<file path="src/rtl/freq_meter.sv">
// Frequency meter core: counts synchronized sig_in rising edges across one gate
// period and publishes the result in Hz as packed BCD, saturating on overflow.

module freq_meter_sync_edge #(
   parameter int SYNC_STAGES = 2
) (
   input  logic clk,
   input  logic reset,
   input  logic din,
   output logic rise
);
   logic [SYNC_STAGES-1:0] sync;
   logic                   prev;

   always_ff @(posedge clk or negedge reset) begin
      if (!reset) begin
         sync <= '0;
         prev <= 1'b0;
      end else begin
         sync <= {sync[SYNC_STAGES-2:0], din};
         prev <= sync[SYNC_STAGES-1];
      end
   end

   assign rise = sync[SYNC_STAGES-1] & ~prev;
endmodule

module freq_meter_bcd_digit (
   input  logic [3:0] digit,
   input  logic       cin,
   output logic [3:0] next,
   output logic       cout
);
   always_comb begin
      next = digit;
      cout = 1'b0;
      if (cin) begin
         if (digit >= 4'd9) begin
            next = 4'd0;
            cout = 1'b1;
         end else begin
            next = digit + 4'd1;
         end
      end
   end
endmodule

module freq_meter #(
   parameter int DIGITS      = 8,
   parameter int SYNC_STAGES = 2
) (
   input  logic                  clk,
   input  logic                  reset,
   input  logic                  sig_in,
   input  logic                  gate_1hz,
   input  logic                  gate_10hz,
   input  logic                  gate_100hz,
   input  logic                  gate_1khz,
   input  logic [1:0]            range_sel,
   output logic [4*DIGITS-1:0]   bcd_out,
   output logic                  valid,
   output logic                  overflow,
   output logic                  busy
);
   localparam int W  = 4*DIGITS;
   localparam int BW = $clog2(SYNC_STAGES+2);
   localparam logic [W-1:0] ONE = {{(W-1){1'b0}}, 1'b1};

   typedef enum logic {ARM, MEASURE} state_t;

   state_t                 state, state_nx;
   logic [1:0]             rsel_q;
   logic                   gate_mux, gate_rise, sig_rise, gate_ev, range_chg;
   logic [BW-1:0]          blank;
   logic [DIGITS-1:0][3:0] cnt, cnt_nx, cnt_inc, nines;
   logic [DIGITS:0]        carry;
   logic                   ovf_acc, ovf_acc_nx;
   logic                   publish, res_ovf, top_nz;
   logic [W-1:0]           cnt_flat, shifted;

   always_comb begin
      case (range_sel)
         2'd0:    gate_mux = gate_1hz;
         2'd1:    gate_mux = gate_10hz;
         2'd2:    gate_mux = gate_100hz;
         default: gate_mux = gate_1khz;
      endcase
   end

   freq_meter_sync_edge #(.SYNC_STAGES(SYNC_STAGES)) u_sig_sync (
      .clk(clk), .reset(reset), .din(sig_in), .rise(sig_rise)
   );

   freq_meter_sync_edge #(.SYNC_STAGES(SYNC_STAGES)) u_gate_sync (
      .clk(clk), .reset(reset), .din(gate_mux), .rise(gate_rise)
   );

   assign range_chg = (range_sel != rsel_q);
   // Switching the mux can fake a rising edge in the synchronizer; mask it out.
   assign gate_ev   = gate_rise && (blank == '0);

   assign carry[0] = 1'b1;
   genvar d;
   generate
      for (d = 0; d < DIGITS; d++) begin : g_dig
         freq_meter_bcd_digit u_dig (
            .digit(cnt[d]), .cin(carry[d]), .next(cnt_inc[d]), .cout(carry[d+1])
         );
         assign nines[d] = 4'd9;
      end
   endgenerate

   assign cnt_flat = cnt;
   assign shifted  = cnt_flat << {rsel_q, 2'b00};

   always_comb begin
      top_nz = 1'b0;
      for (int i = 0; i < DIGITS; i++) begin
         if (i >= DIGITS - int'(rsel_q) && cnt[i] != 4'd0) top_nz = 1'b1;
      end
   end

   assign res_ovf = ovf_acc | top_nz;

   always_comb begin
      state_nx   = state;
      cnt_nx     = cnt;
      ovf_acc_nx = ovf_acc;
      publish    = 1'b0;
      if (range_chg) begin
         state_nx = ARM;
      end else begin
         case (state)
            ARM: begin
               if (gate_ev) begin
                  state_nx   = MEASURE;
                  cnt_nx     = sig_rise ? ONE : '0;
                  ovf_acc_nx = 1'b0;
               end
            end
            MEASURE: begin
               // A sig edge coincident with window end belongs to the new window.
               if (gate_ev) begin
                  publish    = 1'b1;
                  cnt_nx     = sig_rise ? ONE : '0;
                  ovf_acc_nx = 1'b0;
               end else if (sig_rise) begin
                  if (carry[DIGITS]) begin
                     cnt_nx     = nines;
                     ovf_acc_nx = 1'b1;
                  end else begin
                     cnt_nx = cnt_inc;
                  end
               end
            end
            default: state_nx = ARM;
         endcase
      end
   end

   always_ff @(posedge clk or negedge reset) begin
      if (!reset) begin
         state   <= ARM;
         rsel_q  <= 2'd0;
         blank   <= '0;
         cnt     <= '0;
         ovf_acc <= 1'b0;
      end else begin
         state   <= state_nx;
         rsel_q  <= range_sel;
         cnt     <= cnt_nx;
         ovf_acc <= ovf_acc_nx;
         if (range_chg)          blank <= BW'(SYNC_STAGES+1);
         else if (blank != '0)   blank <= blank - 1'b1;
      end
   end

   always_ff @(posedge clk or negedge reset) begin
      if (!reset) begin
         bcd_out  <= '0;
         overflow <= 1'b0;
         valid    <= 1'b0;
      end else begin
         valid <= publish;
         if (publish) begin
            bcd_out  <= res_ovf ? nines : shifted;
            overflow <= res_ovf;
         end
      end
   end

   assign busy = (state == MEASURE);
endmodule

</file>
<file path="config.mk">
export PLATFORM = ihp-sg13g2
export DESIGN_NAME = freq_meter
export DESIGN_NICKNAME = d
export VERILOG_FILES = /design/src/rtl/freq_meter.sv
export SDC_FILE = /design/constraint.sdc
export NUM_CORES = 1
export LEC_CHECK = 0
export BUFFER_PORTS_ARGS = -buffer_cell sg13g2_buf_2
export CAP_MARGIN = 0
export CORE_ASPECT_RATIO = 0.8
export CORE_MARGIN = 25
export CORE_UTILIZATION = 60
export CTS_BUF_LIST = sg13g2_buf_2
export DETAILED_ROUTE_END_ITERATION = 10
export PLACE_DENSITY = 0.82
export SLEW_MARGIN = 10
export SYNTH_ARGS = -nofsm -noshare
export SYNTH_HDL_FRONTEND = slang
export SYNTH_SLANG_ARGS = --single-unit
</file>
<file path="constraint.sdc">
create_clock -name clk -period 1.6 [get_ports clk]
set_input_delay 0.08 -clock clk [delete_from_list [all_inputs] [get_ports clk]]
set_output_delay 0.08 -clock clk [all_outputs]
set_load 0.1 [all_outputs]
</file>
=== Word level (Yosys, flattened, before mapping) ===
Index checks and enable logic that the tools add are counted.

* Input bits: 9
* Bits in registers: 78

* Magnitude comparators: 16
* Multiplexer cells: 58
* Shifts and indexed selects: 1
* Bitwise gates (word level): 7
* Reductions and logical operators: 30
* $add $sub $neg: 10
* Equality and inequality tests: 13

{| class="wikitable"
|+ Operators by type and width
! operator !! count
|-
| 32-bit two-way mux || 5
|-
| 32-bit one-hot mux with 2 select lines || 1
|-
| 4-bit two-way mux || 15
|-
| 1-bit two-way mux || 33
|-
| 4-bit by 1-bit adder with 4-bit output (second input constant) || 8
|-
| 4-bit greater-or-equal comparator (second input constant) || 8
|-
| 4-bit AND reduction || 8
|-
| 4-bit nonzero test || 8
|-
| 32-bit by 4-bit left shift with 32-bit output || 1
|-
| 4-bit by 1-bit != test with 1-bit output (second input constant) || 7
|-
| 4-bit by 5-bit greater-or-equal comparator with 1-bit output (first input constant) || 4
|-
| 3-bit by 5-bit greater-or-equal comparator with 1-bit output (first input constant) || 2
|-
| 1-bit logical AND || 9
|-
| 3-bit by 1-bit != test with 1-bit output (second input constant) || 2
|-
| 1-bit by 5-bit greater-or-equal comparator with 1-bit output (first input constant) || 1
|-
| 2-bit by 5-bit greater-or-equal comparator with 1-bit output (first input constant) || 1
|-
| 4-bit by 2-bit subtractor with 5-bit output (first input constant) || 1
|-
| 2-bit logical NOT || 2
|-
| 2-bit two-way mux || 2
|-
| 1-bit inverter || 4
|-
| 2-bit nonzero test || 2
|-
| 1-bit one-hot mux with 3 select lines || 1
|-
| 3-bit AND reduction || 1
|-
| 1-bit bitwise AND || 2
|-
| other kinds (7) || 7
|}

=== Longest topological paths before layout ===
* Depth after elaboration: 13
* Depth in mapped cells: 8
* Gate-level depth less buffers: 5

=== Modules after synthesis ===
A second synthesis with hierarchy kept.

* Cells, all modules: 538
* Area, all modules: 8405.3 um^2

{| class="wikitable"
|+ By module, submodules not included
! module !! area an instance (um^2) !! times used !! sequential area each (um^2) !! cells an instance
|-
| freq_meter || 6750.6 || 1 || 3527.2 || 386
|-
| freq_meter_bcd_digit || 166.9 || 8 || 0.0 || 18
|-
| freq_meter_sync_edge || 159.7 || 2 || 147.0 || 4
|}

=== Worst setup path before layout ===
OpenSTA, ideal clock, no wires.

* Kind: reg2reg
* Start: reg state (netlist: busy)
* End: reg cnt[9] in the netlist's numbering
* Data required time: 1480 ps
* Path buffers: 1
* Setup time: 120 ps
* Path slack: 77 ps
* Cell stages (with the launch flop): 7
* Data arrival time: 1403 ps
* Path through: dfrbpq_1 nand3b_1 or3_1 a221oi_1 buf_1 mux2_1 nand2b_1

* Word-level cells in the longest chain between the ends: 3
* Elaborated cells on any way between the ends: 6
* Those cells by class: 3 x eq/ne; 1 x mux; 1 x bitwise; 1 x reduce/logical

{| class="wikitable"
|+ RTL lines
! element !! RTL line !! source
|-
| from (decl) || 71 || <nowiki>state_t state, state_nx;</nowiki>
|-
| from (signal assigned) || 169 || <nowiki>state <= state_nx;</nowiki>
|-
| 1-bit inverter || - ||
|-
| 2-bit != test (no line) || - ||
|-
| 4-bit AND reduction (no line) || - ||
|-
| to (signal assigned) || 171 || <nowiki>cnt <= cnt_nx;</nowiki>
|-
| to (decl) || 75 || <nowiki>logic [DIGITS-1:0][3:0] cnt, cnt_nx, cnt_inc, nines;</nowiki>
|}

Several ways; a longest one is shown, not always the timed one.
A chain may end at the register's enable or synchronous reset.

=== Worst setup path in the final report ===
* Start: reg cnt[20] in the netlist's numbering
* End: reg cnt[11] in the netlist's numbering

* Word-level cells in the longest chain between the ends: 9
* Elaborated cells on any way between the ends: 11
* Those cells by class: 1 x order compare; 1 x eq/ne; 8 x mux; 1 x reduce/logical

{| class="wikitable"
|+ RTL lines
! element !! RTL line !! source
|-
| 4-bit greater-or-equal comparator (*) || 38 || <nowiki>if (digit >= 4'd9) begin</nowiki>
|-
| 1-bit two-way mux (*) || 38 ||
|-
| 1-bit two-way mux (*) (3 in series) || 37 || <nowiki>if (cin) begin</nowiki>
|-
| 32-bit two-way mux || 148 || <nowiki>if (carry[DIGITS]) begin</nowiki>
|-
| 32-bit two-way mux || 147 || <nowiki>end else if (sig_rise) begin</nowiki>
|-
| 32-bit two-way mux || 143 || <nowiki>if (gate_ev) begin</nowiki>
|-
| 32-bit one-hot mux with 2 select lines || 133 || <nowiki>case (state)</nowiki>
|}

Every way passes the cells marked *; elsewhere a longest branch is shown, timed or not. The select of a mux whose other input is x is not followed.

==> impl_metrics.yaml <==
run_status:
  status: "finished, violations left"
  violations: "fanout limit"
logic_synthesis:
  avgSynthCellArea_um2: 15.8
  synth_seq_area_share_pct: 46.1
  ys_types: 31
  synthCells: 526
  ys_ff_latch: 78
  ys_warn_count: 1
  syn_area_um2: 8290
  syn_nets: 535
  synth_flop_cell: "dfrbpq_1"
die:
  coreArea_um2: 13300
  fp.dieW_um: 181
  initial_core_util_pct: 62.2
  die_h_um: 155
  fp.dieArea_um2: 28100
  io_pins: 44
  taps: 0
  rows: 27
job:
  maxCapViolations: 0
cts:
  cts_setup_buffers: 0
  clkSinkCount: 78
  clk_latency_ns: 0.33
  cts_buffers: 17
  cts_root_buffer: "buf_2"
  cts.htree.levels: 4
  clockBufferDepth: 2
  cts_tree: "built"
  cts.repair.resized: 0
  clk_pin_slew_worst_paths_ns: 0.07
  cts_hold_buf: 5
routing:
  drc: 0
  via_count: 4278
  wl_per_cell_um: 28.4
  first_pass_iters: 5
  viasPerCell: 6.92
  routed_wl_mm: 17.6
  ant_nets: 0
  drt-initial-drc-count: 353
critical_path:
  critPathSlowestCell: "dfrbpq_1"
  ff2ff_path_depth: 7
  rr_endpoint: "cnt[11]$_DFFE_PN0P_"
  cpPeakStageDelay_ns: 0.29
  arrival_ns: 1.70
  cp_top_family: "simple AND/OR/NAND/NOR gates"
  crit_path_end_kind: "flop"
  crit_chain: "nor3_1 -> nor4_1 -> buf_1 -> nand4_1 -> buf_4 -> o21ai_1 -> mux2_1"
  crit_type: "reg -> reg"
  r2r_slack_ns: 0.11
  cp_num_buf_inv: 2
  critPathRequiredTime_ns: 1.80
  path_max_fanout: 7
  cp-start-kind: "flop"
  r2r_start: "cnt[20]$_DFFE_PN0P_"
global_routing:
  grtUsageTotal_pct: 8.52
  antenna_found_initial: 0
  grt_max_degree: 17
  first_global_vias: 4196
  grt_overflow: 0
  grt_pass1_wl_mm: 27.8
cells_and_area:
  finalNetCount: 627
  post-route-util_pct: 68.4
  layout_common_cells: "dfrbpq_1 (78), buf_1 (66), buf_2 (64)"
  final_layout_size_suffix_gt1_share_pct: 11.3
  n_antenna_cell: 0
  syn_to_final_growth_pct: 9.96
  layout_commonest_cell: "dfrbpq_1"
timing:
  fin_setup_tns_ns: 0
  drv_fanout: 1
  finalHoldViolations: 0
  clock_skew_ns: 0.0181
  fin_crit_sh_pct: 93.4
  setup_slack_ns: 0.105
  rsz0062_at_grt: "no"
  finalSetupViolCount: 0
  fin_crit_ns: 1.49
  maxSlewHeadroom_pct: 85.7
  fmax_mhz: 669
  tightest_slew_ns: 0.358
  slew_viol_final: 0
power_and_ir_drop:
  max-vdd-ir-drop_mv: 3.81
  p_sw_share_pct: 17.0
  power_frac_clock_pct: 17.9
  powerDensity_nw_per_um2: 382
  finalPower_mw: 3.49
  power.share.sequential_pct: 74.7
  p_leak_nw: 306
  p_int_mw: 2.89
  p_comb_share_pct: 7.4
  p_sw_mw: 0.594
place:
  pre_cts_ws_ns: 0.173
  portBuffers: 43
  place.gp.congestion: 0.509
  dp_hpwl_mm: 13.9
min_path:
  min_path_type: "in -> async"
## stage by stage
step,hold slack [ns],std cells,cell area (µm²)
3_3_place_gp,0.172,594,8870
5_1_grt,0.0326,618,9120
3_5_place_dp,0.172,594,8870
6_report,0.0771,618,9120
4_1_cts,0.0732,618,9120
2_1_floorplan,0.112,526,8290
## power groups by stage
| stage | clock network [mW] | registers [mW] | logic, mW |
|---|---|---|---|
| finish | 0.623 | 2.60 | 0.259 |
| floorplan | 0 | 2.63 | 0.174 |
| CTS | 0.624 | 2.60 | 0.255 |
| global route | 0.714 | 2.60 | 0.281 |
| global placement | 0 | 2.64 | 0.239 |
| detailed placement | 0 | 2.65 | 0.245 |
## cell usage after synthesis (9+ instances only)
cell       n  area, µm²
a21o_1    15        191
a21oi_1   25        227
a22oi_1   23        250
and2_1    14        127
buf_1     42        305
dfrbpq_1  78       3820
inv_1     53        288
mux2_1    27        490
mux4_1     9        343
nand2_1   53        385
nand3_1   30        272
nand4_1   10        109
nor2_1    21        152
nor3_1    13        118
nor4_1    12        131
o21ai_1   52        472
## logic make-up (layout without fill, tap and decap cells)
kind of cell,Yosys count,after routing,synth area share (%)
simple gates,188,188,20.8
xor+xnor,5,5,0.875
mux,36,36,10.0
buf+inv,100,192,7.77
compound gates,119,119,14.4
flops,78,78,46.1
## cell type report
cell class	count	area, µm²
clock inverter	2	10.9
sequential	78	3820
multi-input combinational	348	3830
clock buffer	17	154
fill	666	4210
inverter	53	288
timing repair buffer	120	1020
## sequential cells by signal (all words and copies together), names as in the netlist
name	flops
bcd_out	32
cnt	32
blank	2
rsel_q	2
u_gate_sync.sync	2
u_sig_sync.sync	2
busy	1
overflow	1
ovf_acc	1
u_gate_sync.prev	1
u_sig_sync.prev	1
valid	1
## layer usage
layer | up-vias | routed length [µm] | track usage, %
Metal1 | 2079 | - | -
Metal2 | 1966 | 8730 | 21.6
Metal3 | 215 | 7620 | 13.3
Metal4 | 18 | 1050 | 0.144
Metal5 | - | 158 | 0.0370
## how the worst max path moves through the flow
stage	slack (ns)	depth (start not counted)	startpoint	endpoint
6_report	0.11	7	cnt[20]$_DFFE_PN0P_	cnt[11]$_DFFE_PN0P_
5_1_grt	0.04	7	cnt[23]$_DFFE_PN0P_	cnt[15]$_DFFE_PN0P_
4_1_cts	0.16	5	rsel_q[0]$_DFF_PN0_	bcd_out[13]$_DFFE_PN0P_
3_5_place_dp	0.17	6	rsel_q[1]$_DFF_PN0_	bcd_out[13]$_DFFE_PN0P_
3_3_place_gp	0.19	7	rsel_q[1]$_DFF_PN0_	bcd_out[21]$_DFFE_PN0P_
2_1_floorplan	0.08	6	busy$_DFF_PN0_	cnt[9]$_DFFE_PN0P_
Note: power is estimated with default switching activity, not from simulation.
